--- src/rtl/mem_access_stage_pkg.sv ---
// Shared types for the MEM stage: access-size encoding, FSM states, lane helper.
package mem_access_stage_pkg;

    localparam logic [1:0] SZ_NONE = 2'b00;
    localparam logic [1:0] SZ_B    = 2'b01;
    localparam logic [1:0] SZ_H    = 2'b10;
    localparam logic [1:0] SZ_W    = 2'b11;

    typedef enum logic {
        IDLE,
        WAIT
    } state_t;

    // Little-endian byte enables; unused low address bits are ignored.
    function automatic logic [3:0] byte_en(
        input logic [1:0] size,
        input logic [1:0] a
    );
        logic [3:0] be;
        be = 4'b0000;
        unique case (size)
            SZ_B:    be = 4'b0001 << a;
            SZ_H:    be = a[1] ? 4'b1100 : 4'b0011;
            SZ_W:    be = 4'b1111;
            default: be = 4'b0000;
        endcase
        return be;
    endfunction

endpackage

--- src/rtl/mem_access_stage_if.sv ---
// Data-memory req/ack port between the MEM stage (master) and memory (slave).
interface mem_access_stage_if #(
    parameter int ADDR_W = 32,
    parameter int DATA_W = 32
);

    logic              req;
    logic              we;
    logic [ADDR_W-1:0] addr;
    logic [3:0]        be;
    logic [DATA_W-1:0] wdata;
    logic              ack;
    logic [DATA_W-1:0] rdata;

    modport master (
        output req, we, addr, be, wdata,
        input  ack, rdata
    );

    modport slave (
        input  req, we, addr, be, wdata,
        output ack, rdata
    );

endinterface

--- src/rtl/mem_access_stage_load_align.sv ---
// Picks the addressed lane(s) of a read word and sign/zero-extends them.
module load_align
    import mem_access_stage_pkg::*;
(
    input  logic [31:0] rdata,
    input  logic [1:0]  addr,
    input  logic [1:0]  size,
    input  logic        uns,
    output logic [31:0] value
);

    logic [7:0]  lane_b;
    logic [15:0] lane_h;

    always_comb begin
        lane_b = rdata[7:0];
        unique case (addr)
            2'd0:    lane_b = rdata[7:0];
            2'd1:    lane_b = rdata[15:8];
            2'd2:    lane_b = rdata[23:16];
            default: lane_b = rdata[31:24];
        endcase
        lane_h = addr[1] ? rdata[31:16] : rdata[15:0];
    end

    always_comb begin
        value = rdata;
        unique case (size)
            SZ_B:    value = {{24{~uns & lane_b[7]}}, lane_b};
            SZ_H:    value = {{16{~uns & lane_h[15]}}, lane_h};
            default: value = rdata;
        endcase
    end

endmodule

--- src/rtl/mem_access_stage.sv ---
// MEM pipeline stage: req/ack loads and stores, stall generation, MEM/WB register.
// Optional MEM_MISALIGN_TRAP_EN: trap on misaligned half/word instead of forcing alignment.
module mem_access_stage
    import mem_access_stage_pkg::*;
#(
    parameter int DATA_W = 32,
    parameter int ADDR_W = 32,
    parameter int REG_AW = 5
) (
    input  logic                clk,
    input  logic                rst,
    input  logic                in_valid,
    input  logic [REG_AW-1:0]   in_dest,
    input  logic                in_regwrite,
    input  logic                in_memtoreg,
    input  logic [1:0]          in_memread,
    input  logic [1:0]          in_memwrite,
    input  logic                in_load_uns,
    input  logic [DATA_W-1:0]   in_alu_result,
    input  logic [DATA_W-1:0]   in_store_data,
    mem_access_stage_if.master  dm,
    output logic                mem_stall,
    output logic                wb_valid,
    output logic [REG_AW-1:0]   wb_dest,
    output logic                wb_regwrite,
    output logic [DATA_W-1:0]   wb_data,
    output logic                misalign_trap
);

    state_t      state;
    logic        is_store;
    logic [1:0]  size;
    logic [1:0]  a_lo;
    logic        access;
    logic        misaligned;
    logic        go;
    logic        capture;
    logic [31:0] load_value;

    assign is_store = in_memwrite != SZ_NONE;
    assign size     = is_store ? in_memwrite : in_memread;
    assign a_lo     = in_alu_result[1:0];
    assign access   = in_valid & (size != SZ_NONE);

`ifdef MEM_MISALIGN_TRAP_EN
    assign misaligned = access
                      & (((size == SZ_H) & a_lo[0])
                      |  ((size == SZ_W) & (a_lo != 2'b00)));
`else
    assign misaligned = 1'b0;
`endif

    assign go      = access & ~misaligned;
    assign capture = ~go | dm.ack;

    // WAIT keeps the request up even if upstream misbehaves.
    assign dm.req  = ~rst & (go | (state == WAIT));
    assign dm.we   = is_store;
    assign dm.addr = {in_alu_result[ADDR_W-1:2], 2'b00};
    assign dm.be   = byte_en(size, a_lo);

    always_comb begin
        dm.wdata = in_store_data;
        unique case (in_memwrite)
            SZ_B:    dm.wdata = {4{in_store_data[7:0]}};
            SZ_H:    dm.wdata = {2{in_store_data[15:0]}};
            default: dm.wdata = in_store_data;
        endcase
    end

    assign mem_stall = dm.req & ~dm.ack;

    load_align u_load_align (
        .rdata (dm.rdata),
        .addr  (a_lo),
        .size  (in_memread),
        .uns   (in_load_uns),
        .value (load_value)
    );

    always_ff @(posedge clk) begin
        if (rst) begin
            state         <= IDLE;
            wb_valid      <= 1'b0;
            wb_dest       <= '0;
            wb_regwrite   <= 1'b0;
            wb_data       <= '0;
            misalign_trap <= 1'b0;
        end else begin
            unique case (state)
                IDLE:    if (go & ~dm.ack) state <= WAIT;
                default: if (dm.ack) state <= IDLE;
            endcase
            if (capture) begin
                wb_valid      <= in_valid;
                wb_dest       <= in_dest;
                wb_regwrite   <= in_valid & in_regwrite
                               & ~is_store & ~misaligned;
                wb_data       <= in_memtoreg ? load_value
                                             : in_alu_result;
                misalign_trap <= misaligned;
            end else begin
                wb_valid      <= 1'b0;
                wb_regwrite   <= 1'b0;
                misalign_trap <= 1'b0;
            end
        end
    end

endmodule

--- src/flat_wrapper.sv ---
// flat-port wrapper written by rule: the top's interface ports become plain ports
module mem_access_stage_flat import mem_access_stage_pkg::*;
#(
    parameter int DATA_W = 32,
    parameter int ADDR_W = 32,
    parameter int REG_AW = 5
)
  (clk, rst, in_valid, in_dest, in_regwrite, in_memtoreg, in_memread, in_memwrite, in_load_uns, in_alu_result, in_store_data, mem_stall, wb_valid, wb_dest, wb_regwrite, wb_data, misalign_trap, dm_req, dm_we, dm_addr, dm_be, dm_wdata, dm_ack, dm_rdata);
  mem_access_stage_if #(.ADDR_W(ADDR_W), .DATA_W(DATA_W)) dm_i ();
  input  logic clk;
  input  logic rst;
  input  logic in_valid;
  input  logic [REG_AW-1:0] in_dest;
  input  logic in_regwrite;
  input  logic in_memtoreg;
  input  logic [1:0] in_memread;
  input  logic [1:0] in_memwrite;
  input  logic in_load_uns;
  input  logic [DATA_W-1:0] in_alu_result;
  input  logic [DATA_W-1:0] in_store_data;
  output logic mem_stall;
  output logic wb_valid;
  output logic [REG_AW-1:0] wb_dest;
  output logic wb_regwrite;
  output logic [DATA_W-1:0] wb_data;
  output logic misalign_trap;
  output wire logic [$bits(dm_i.req)-1:0] dm_req;
  output wire logic [$bits(dm_i.we)-1:0] dm_we;
  output wire logic [$bits(dm_i.addr)-1:0] dm_addr;
  output wire logic [$bits(dm_i.be)-1:0] dm_be;
  output wire logic [$bits(dm_i.wdata)-1:0] dm_wdata;
  input wire logic [$bits(dm_i.ack)-1:0] dm_ack;
  input wire logic [$bits(dm_i.rdata)-1:0] dm_rdata;
  assign dm_req = dm_i.req;
  assign dm_we = dm_i.we;
  assign dm_addr = dm_i.addr;
  assign dm_be = dm_i.be;
  assign dm_wdata = dm_i.wdata;
  assign dm_i.ack = dm_ack;
  assign dm_i.rdata = dm_rdata;
  mem_access_stage #(.DATA_W(DATA_W), .ADDR_W(ADDR_W), .REG_AW(REG_AW)) u_core (.clk(clk), .rst(rst), .in_valid(in_valid), .in_dest(in_dest), .in_regwrite(in_regwrite), .in_memtoreg(in_memtoreg), .in_memread(in_memread), .in_memwrite(in_memwrite), .in_load_uns(in_load_uns), .in_alu_result(in_alu_result), .in_store_data(in_store_data), .dm(dm_i), .mem_stall(mem_stall), .wb_valid(wb_valid), .wb_dest(wb_dest), .wb_regwrite(wb_regwrite), .wb_data(wb_data), .misalign_trap(misalign_trap));
endmodule
--- config.mk ---
export PLATFORM = asap7
export DESIGN_NAME = mem_access_stage_flat
export DESIGN_NICKNAME = d
export VERILOG_FILES = /design/src/rtl/mem_access_stage_pkg.sv /design/src/rtl/mem_access_stage_if.sv /design/src/rtl/mem_access_stage_load_align.sv /design/src/rtl/mem_access_stage.sv /design/src/flat_wrapper.sv
export SDC_FILE = /design/constraint.sdc
export NUM_CORES = 1
export LEC_CHECK = 0
export BUFFER_PORTS_ARGS = -buffer_cell BUFx2_ASAP7_75t_R
export CAP_MARGIN = 20
export CORE_UTILIZATION = 48
export CORNER = BC
export CTS_CLUSTER_DIAMETER = 8
export DETAILED_ROUTE_END_ITERATION = 10
export PLACE_DENSITY_LB_ADDON = 0.1
export SLEW_MARGIN = 20
export SYNTH_ARGS = -nofsm -noshare
export SYNTH_HDL_FRONTEND = slang
export SYNTH_SLANG_ARGS = --single-unit
--- constraint.sdc ---
# times in ps, capacitances in fF
create_clock -name clk -period 235 [get_ports clk]
set_input_delay 47 -clock clk [delete_from_list [all_inputs] [get_ports clk]]
set_output_delay 47 -clock clk [all_outputs]
set_load 2 [all_outputs]
==> out/qor.csv, run 1 <==
stage,metric,value,unit
yosys,synthFlopType,DFFHQNx1,
drt,drc,0,
yosys,synthesis.area,53.04,sq um
setup_path,cp_max_fo,9,
floorplanning,die_h,12.51,um
layout,area_growth,28.42,%
yosys,ys_types,32,
timing,fmax,4.650,GHz
timing,skew,0,ps
yosys,yosys-top-cells-area,"DFFHQNx1, AO21x1, BUFx2, OA211x2, AOI211x1",
timing,period_share,0.9151,
placed_design,dpl.hpwl,1248,um
drt,wire_per_inst,2.044,um
clocking,numCtsBuffers,5,
global_route,track_usage,0.1125,
placed_design,gp_congestion,0.5967,
floorplanning,die_x,12.51,um
setup_path,crit_arrival,168,ps
job,maxCapViolations,0,
timing,slew_headroom,0.7782,
drt,wirelength,1492,um
setup_path,worstPathCellList,BUFx2 > INVx1 > BUFx3 > NAND2x1 > OA21x2 > BUFx2,
setup_path,cp-start-kind,input port,
setup_path,crit_path_max_incr_delay,28,ps
clocking,cts_setup_buffers,0,
floorplanning,row_count,38,
placed_design,numPortBuffers,219,
global_route,grt_pass1_vias,5059,
drt,ant_nets,0,
drt,num_vias,5182,
yosys,synth_top_area_frac,0.2199,
clocking,h-tree-depth,2,
yosys,synth.most_common_cell,AO21x1,
setup_path,cpLargestDelayFamily,buffers and inverters,
clocking,cts_tree,done,
drt,drtPass1Iterations,4,
clocking,clk_latency,40,ps
clocking,clk_pin_slew,27,ps
setup_path,path_buf_inv,4,
yosys,ys.warnings.count,1,
yosys,synth_top_cell_by_area,DFFHQNx1,
hold_path,min_path_type,in -> reg,
layout,drive_gt1_frac,0.5214,
setup_path,end_kind,output pin,
global_route,grt_first_pass_wirelength,2272,um
setup_path,required,188,ps
pwr,powerDensity,12060,nW/um^2
yosys,ys_seq_area_frac,0.2199,
yosys,synthArstFlopShare,0,
layout,postLayoutCoreUtil,0.6337,
hold_path,worstHoldStart,in_regwrite,
yosys,synthCells,480,
floorplanning,start_util,0.4935,
placed_design,dpl.cell_count,722,
setup_path,crit_start,in_memwrite[1],
clocking,cts_max_path_buffers,2,
floorplanning,ios,223,
global_route,grt_overflow,0,
pwr,vdd_drop_max,5216,uV
drt,via_per_inst,7.099,
global_route,grt_max_degree,25,
setup_path,cp_common_cell,BUFx2,
floorplanning,placeableCoreArea,107.5,sq um
status,status,"finished, final reports clean",
placed_design,place_area,67.37,sq um
setup_path,crit_type,in -> out,
timing,max_slew.worst_pin.slew,70.98,ps
setup_path,reg2reg_from,u_core.wb_data[9],
pwr,leakagePower,38.18,nW
pwr,finalPower,821.7,uW
timing,tns,0,ps
timing,setup_viol,0,
timing,slew_violations,0,
clocking,cts-resized-gates,0,
layout,nNetsFinal,765,
setup_path,slowest_stage,NAND2x1,
timing,rsz0062_at_grt,no,
yosys,syn_area_per_cell,0.1105,sq um
layout,diodes,0,
layout,layout.cells.non_filler,730,
timing,finalCriticalPeriod,215.1,ps
layout,fin_area,68.12,sq um
yosys,yosys-top-cells-count,"AO21x1, BUFx2, INVx1, DFFHQNx1, OA211x2",
timing,hold_viol_final,0,
clocking,cts_root_buf,BUFx2,
yosys,synth_seq_cells,40,
clocking,ctsHoldBuffers,0,
clocking,cts_sinks,40,
floorplanning,dieArea,156.6,sq um
drt,drtIter0Drc,136,
## layout by cell type (no fill, tap or decap), types with 2 or more instances in the layout
master and instances:
AO221x1 7, AND3x1 10, AND2x4 2, OR3x1 16, OAI21x1 16, BUFx3 19, AO21x1 78, AND2x2 22
DFFHQNx1 40, OA211x2 29, TIELOx1 3, INVx3 2, INVx1 54, BUFx6f 4, NAND2x1 11, OR2x2 15
AOI211x1 16, BUFx2 225, AOI21x1 8, OAI22x1 16, AO32x1 18, XNOR2x2 2, NOR2x1 11, OA21x2 13
AO22x1 9, INVx2 2
## per-layer routing
metal  routed length, um  up-vias  GRT usage
M1                     -     2007          -
M7                     0        -          0
M4                   214      131    0.05521
M5                   137        0    0.05870
M6                     0        0          0
M3                   651      421     0.2082
M2                   488     2623     0.2344
## state kept, by name, indices dropped and copies added (netlist names)
signal / count
u_core.state: 1
u_core.wb_data: 32
u_core.wb_dest: 5
u_core.wb_regwrite: 1
u_core.wb_valid: 1
## power by group
group / switching (mW) / total [mW] / internal [mW] / leakage [nW]
clock: 0.0894 / 0.155 / 0.0654 / 0.538
sequential: 0.0105 / 0.291 / 0.281 / 6.42
combinational: 0.187 / 0.375 / 0.188 / 31.2
## worst paths after layout
path	slack [ps]	cells past startpoint	endpoint
setup / recovery	20	6	dm_wdata[24]
hold / removal	16	2	u_core.wb_regwrite
setup reg to reg	148	3	u_core.wb_data[9]
hold reg to reg	36	1	u_core.wb_data[21]
## metrics by stage
step / setup WS (ps) / hold slack [ps]
floorplan: 29.85 / 34.36
global placement: 19.25 / 35.23
detailed placement: 15.83 / 35.39
CTS: 18.99 / 14.32
global route: 14.85 / 12.51
finish: 19.95 / 15.65
## kinds of logic after synthesis
kind of cell           after synthesis  share of synthesized area
AO/OA/AOI/OAI                      210                     0.4480
other                                1                  0.0008246
flip-flops                          40                     0.2199
AND/OR/NAND/NOR                     91                     0.1575
buffers and inverters              135                     0.1647
XOR/XNOR                             3                   0.009071
## area by class of cell
cell class                      count  area, sq um
Fill cell                         647        39.37
Multi-Input combinational cell    304        32.60
Timing Repair Buffer              242        18.21
Sequential cell                    40        11.66
Inverter                           57        2.552
Tap cell                           76        2.216
Clock buffer                        7       0.6707
Tie cell                            3       0.1312
Clock inverter                      1      0.07290
Power figures use the tool's default switching activity.
==> run 2: changes to the inputs <==
- ABC_AREA: default -> 1
- CORE_MARGIN: default -> 0.5
- PLACE_DENSITY: default -> 0.83
- PLACE_DENSITY_LB_ADDON: 0.1 -> default
==> out/qor.csv, run 2 <==
stage,metric,value,unit
pwr,leakagePower,39.19,nW
drt,via_per_inst,6.633,
setup_path,endpoint,dm_wdata[18],
setup_path,cp-start-kind,input port,
yosys,synth_top_area_frac,0.2163,
pwr,vdd_drop_max,5194,uV
setup_path,r2r_setup_slack,150,ps
floorplanning,ios,223,
status,status,"finished, final reports clean",
floorplanning,row_count,39,
floorplanning,placeableCoreArea,110.9,sq um
placed_design,numPortBuffers,219,
clocking,cts_tree,done,
global_route,grt_first_pass_wirelength,2264,um
yosys,synthCells,521,
layout,area_growth,28.36,%
timing,max_slew.worst_pin.slew,94.81,ps
timing,slew_violations,0,
clocking,cts_sinks,40,
drt,drc,0,
pwr,pwr-share-comb,0.481,
setup_path,crit_path_max_incr_delay,20,ps
yosys,synthArstFlopShare,0,
timing,setup_ws,10.18,ps
yosys,ys.warnings.count,1,
setup_path,reg2reg_from,u_core.wb_dest[0],
floorplanning,die_h,11.60,um
layout,final_common_cell,BUFx2,
drt,wire_per_inst,1.832,um
layout,layout.cells.most_common_list,"BUFx2, AO21x1, INVx1, AOI21x1, OAI21x1",
drt,wirelength,1422,um
timing,rsz0062_at_grt,no,
yosys,syn_area_per_cell,0.1035,sq um
setup_path,crit_type,in -> out,
clocking,clk_pin_slew,28,ps
yosys,synthFlopType,DFFHQNx1,
clocking,cts_max_path_buffers,2,
global_route,track_usage,0.1277,
timing,slew_headroom,0.7037,
timing,period_share,0.9567,
job,maxCapViolations,0,
clocking,cts-resized-gates,0,
setup_path,reg2regPathDepth,3,
timing,fmax,4.448,GHz
yosys,synth.most_common_cell,AO21x1,
placed_design,dp_slack,10.40,ps
timing,skew,0,ps
setup_path,cp_common_cell,INVx1,
layout,reg_top3,"u_core.wb_data: 32 flops, u_core.wb_dest: 5 flops",
drt,drtPass1Iterations,4,
clocking,ctsHoldBuffers,0,
clocking,numCtsBuffers,5,
setup_path,worstPathCellList,BUFx2 > INVx1 > NOR2x1 > INVx1 > AND2x2 > INVx1 > AO21x1 > BUFx2,
pwr,power_frac_clock,0.154,
hold_path,min_path_type,in -> reg,
clocking,cts_setup_buffers,0,
floorplanning,dieArea,134.5,sq um
drt,num_vias,5147,
setup_path,worstReg2RegEnd,u_core.wb_dest[0],
global_route,grt_max_degree,43,
yosys,ys_types,27,
yosys,yosys-top-cells-count,"AO21x1, INVx1, BUFx2, AOI21x1, OAI21x1",
timing,hold_viol_final,0,
timing,tns,0,ps
placed_design,dpl.hpwl,1175,um
clocking,h-tree-depth,2,
setup_path,slowest_stage,AO21x1,
timing,finalCriticalPeriod,224.8,ps
layout,drive_gt1_frac,0.4613,
yosys,synthesis.area,53.93,sq um
pwr,switchingPower,303.9,uW
clocking,cts_root_buf,BUFx2,
layout,nNetsFinal,810,
yosys,yosys-top-cells-area,"DFFHQNx1, AO21x1, AOI21x1, OAI21x1, BUFx2",
layout,largest_reg_flops,32,
global_route,grt_overflow,0,
setup_path,required,188,ps
pwr,powerDensity,11530,nW/um^2
setup_path,crit_arrival,178,ps
pwr,p_int,494.4,uW
drt,drtIter0Drc,100,
yosys,synth_seq_cells,40,
timing,setup_viol,0,
global_route,grt_pass1_vias,5099,
layout,regMostFlops,u_core.wb_data,
drt,ant_nets,0,
floorplanning,die_x,11.60,um
pwr,seqPwrFrac,0.365,
placed_design,gp_congestion,0.6463,
yosys,synth_top_cell_by_area,DFFHQNx1,
yosys,ys_seq_area_frac,0.2163,
floorplanning,start_util,0.4864,
setup_path,end_kind,output pin,
setup_path,crit_start,in_memwrite[1],
setup_path,cp_max_fo,8,
clocking,clk_latency,41,ps
layout,diodes,0,
pwr,power_switching_share,0.3807,
[run 2: cell count changes after synthesis, sizes merged, moves of 18 or more]
cell	change
INV	+23
AO32	-18
OAI21	+26
AOI21	+36
NAND2	+29
OA211	-29
[run 2: logic make-up after synthesis]
| group | synth area share |
|---|---|
| AND/OR/NAND/NOR | 0.1998 |
| flip-flops | 0.2163 |
| XOR/XNOR | 0.003244 |
| buffers and inverters | 0.1665 |
| AO/OA/AOI/OAI | 0.4134 |
| other | 0.0008110 |
[run 2: layer usage]
layer | share of wire | vias to the layer above | GRT usage | routed length (um)
M3 | 0.47 | 455 | 0.2596 | 669
M4 | 0.15 | 126 | 0.05626 | 213
M1 | - | 2017 | - | -
M5 | 0.063 | 2 | 0.05044 | 89
M2 | 0.32 | 2547 | 0.2595 | 449
M7 | 0 | - | 0 | 0
M6 | 0 | 0 | 0 | 0
[run 2: critical path: cells and delay by family]
family          cells  cell delay, ps
buf+inv             5              78
simple gates        2              31
compound gates      1              20
[run 2: how the worst min path moves through the flow]
stage / end / cells after the start / slack [ps] / from
finish: u_core.wb_regwrite / 2 / 15 / in_regwrite
global placement: u_core.wb_data[1] / 2 / 45 / u_core.wb_data[1]
global route: u_core.wb_regwrite / 2 / 14 / in_regwrite
floorplan: u_core.wb_data[30] / 2 / 44 / u_core.wb_data[30]
CTS: u_core.wb_regwrite / 2 / 15 / in_regwrite
detailed placement: u_core.wb_data[22] / 2 / 45 / u_core.wb_data[22]
[run 2: power by group through the flow]
stage	Combinational (mW)	Clock, mW	Sequential [mW]
global placement	0.379	0	0.300
global route	0.400	0.130	0.293
finish	0.384	0.123	0.291
detailed placement	0.383	0	0.301
CTS	0.384	0.124	0.291
floorplan	0.265	0	0.299
[run 2: per-stage QoR]
step	hold WS (ps)	instances	cell area (sq um)	util	power, mW
after floorplan	43.99	523	54.02	-	0.5645
after global placement	45.20	769	68.72	0.6197	0.6795
after detailed placement	45.27	769	68.72	0.6197	0.6840
after CTS	15.07	776	69.23	0.6243	0.7995
after global routing	14.00	776	69.23	0.6243	0.8227
final	14.92	776	69.23	0.6243	0.7984
[run 2: area by class of cell]
type / count / area, sq um
clock buffer: 5 / 0.3645
inverter: 80 / 3.572
timing repair buffer: 239 / 17.83
sequential: 40 / 11.66
tap: 78 / 2.274
tie: 3 / 0.1312
clock inverter: 2 / 0.1458
fill: 631 / 41.66
multi-input combinational: 329 / 33.24
==> run 3: changes to the inputs <==
- CELL_PAD_IN_SITES_DETAIL_PLACEMENT: default -> 0
- CELL_PAD_IN_SITES_GLOBAL_PLACEMENT: default -> 2
- CORE_UTILIZATION: 48 -> 26
- CTS_CLUSTER_DIAMETER: 8 -> 5
- PLACE_DENSITY: 0.83 -> default
- PLACE_DENSITY_LB_ADDON: default -> 0.1
==> out/qor.csv, run 3 (same netlist as run 2, synthesis figures left out) <==
stage,metric,value,unit
global_route,grt_first_pass_wirelength,2633,um
status,status,"finished, final reports clean",
clocking,clk_pin_slew,18,ps
clocking,ctsHoldBuffers,0,
drt,wirelength,1700,um
clocking,numCtsBuffers,5,
job,maxCapViolations,0,
pwr,powerDensity,12140,nW/um^2
drt,wl_m4,153,um
clocking,cts_root_buf,BUFx4,
global_route,grt_pass1_vias,5320,
timing,hold_viol_final,0,
layout,fillers,1175,
setup_path,required,188,ps
global_route,grt_max_degree,43,
floorplanning,placeableCoreArea,204.8,sq um
drt,drc,0,
layout,area_growth,31.33,%
layout,reg_top3,"u_core.wb_data: 32 flops, u_core.wb_dest: 5 flops",
setup_path,r2r_setup_slack,152,ps
setup_path,end_kind,output pin,
timing,tns,0,ps
timing,skew,0,ps
timing,whs,12.35,ps
setup_path,path_buf_inv,4,
placed_design,dpl.hpwl,1357,um
floorplanning,ios,223,
floorplanning,die_h,15.40,um
drt,drtIter0Drc,96,
pwr,finalPower,859.6,uW
timing,finalCriticalPeriod,225.0,ps
setup_path,worstPathCellList,BUFx2 > INVx1 > BUFx3 > AO21x1 > OA21x2 > AO21x1 > BUFx2,
timing,slew_headroom,0.6882,
layout,regMostFlops,u_core.wb_data,
floorplanning,start_util,0.2634,
timing,slew_violations,0,
setup_path,crit_type,in -> out,
timing,fmax,4.445,GHz
floorplanning,dieArea,237.2,sq um
clocking,cts_sinks,40,
setup_path,cp-start-kind,input port,
clocking,h-tree-depth,2,
setup_path,crit_path_max_incr_delay,25,ps
layout,multiInputGateArea,33.24,sq um
floorplanning,die_x,15.40,um
setup_path,crit_arrival,178,ps
setup_path,slowest_stage,AO21x1,
layout,drive_gt1_frac,0.4636,
timing,setup_viol,0,
layout,seqCellArea,11.66,sq um
pwr,vdd_drop_max,2935,uV
drt,drtPass1Iterations,4,
drt,m3WireLength,722,um
clocking,cts_max_path_buffers,2,
placed_design,numPortBuffers,219,
setup_path,cpLargestDelayFamily,buffers and inverters,
pwr,seqPwrFrac,0.339,
clocking,cts_setup_buffers,0,
drt,wire_per_inst,2.107,um
layout,final_common_cell,BUFx2,
layout,nNetsFinal,812,
pwr,switchingPower,308.7,uW
pwr,p_int,550.8,uW
timing,rsz0062_at_grt,no,
clocking,cts_tree,done,
pwr,pwr-share-comb,0.451,
pwr,leakagePower,40.00,nW
timing,period_share,0.9573,
drt,ant_nets,0,
timing,max_slew.worst_pin.slew,99.76,ps
clocking,clk_latency,42,ps
layout,largest_reg_flops,32,
drt,wl_m2,711,um
pwr,power_switching_share,0.3592,
clocking,cts-resized-gates,0,
drt,via_per_inst,6.204,
layout,layout.cells.most_common_list,"BUFx2, AO21x1, INVx1, AOI21x1, OAI21x1",
global_route,track_usage,0.08717,
setup_path,cp_max_fo,6,
pwr,power_frac_clock,0.210,
drt,num_vias,5007,
global_route,grt_overflow,0,
floorplanning,row_count,53,
placed_design,gp_congestion,0.5481,
hold_path,min_path_type,in -> reg,
layout,diodes,0,
[run 3: cell types whose count changed in the layout (fill, tap and decap cells not counted), sizes merged]
| cell | before | now |
|---|---|---|
| BUF | 244 | 248 |
| INV | 82 | 81 |
[run 3: stage by stage]
| step | area, sq um | cells | util | worst slack, ps |
|---|---|---|---|---|
| after floorplan | 54.02 | 523 | - | 17.47 |
| after detailed placement | 69.94 | 799 | 0.3415 | 11.16 |
| after global placement | 69.94 | 799 | 0.3415 | 12.04 |
| after CTS | 70.83 | 807 | 0.3459 | 10.22 |
| after global routing | 70.83 | 807 | 0.3459 | 5.698 |
| final | 70.83 | 807 | 0.3459 | 10.04 |
[run 3: final cells by class]
class / instances / area share
multi-input combinational: 329 / 0.4693
sequential: 40 / 0.1647
clock inverter: 1 / 0.001029
tap: 106 / 0.04364
clock buffer: 7 / 0.01153
tie: 3 / 0.001853
timing repair buffer: 241 / 0.2575
inverter: 80 / 0.05043
[run 3: power groups by stage]
stage / combinational, mW / clock, mW / sequential (mW)
after floorplan: 0.265 / 0 / 0.299
after global placement: 0.391 / 0 / 0.300
after detailed placement: 0.391 / 0 / 0.300
after CTS: 0.393 / 0.186 / 0.292
after global routing: 0.409 / 0.193 / 0.292
final: 0.388 / 0.180 / 0.291
[run 3: worst paths after layout]
kind | from | end | depth (start not counted)
hold reg to reg | u_core.wb_data[1] | u_core.wb_data[1] | 2
setup / recovery | in_memwrite[1] | dm_be[0] | 7
hold / removal | in_regwrite | u_core.wb_regwrite | 2
setup reg to reg | u_core.wb_dest[1] | u_core.wb_dest[1] | 3
[run 3: per-layer routing]
layer | track usage | vias to the layer above | part of all wire
M1 | - | 2021 | -
M2 | 0.1991 | 2545 | 0.42
M3 | 0.1575 | 319 | 0.42
M4 | 0.03542 | 122 | 0.090
M5 | 0.03691 | 0 | 0.066
M6 | 0 | 0 | 0
M7 | 0 | - | 0
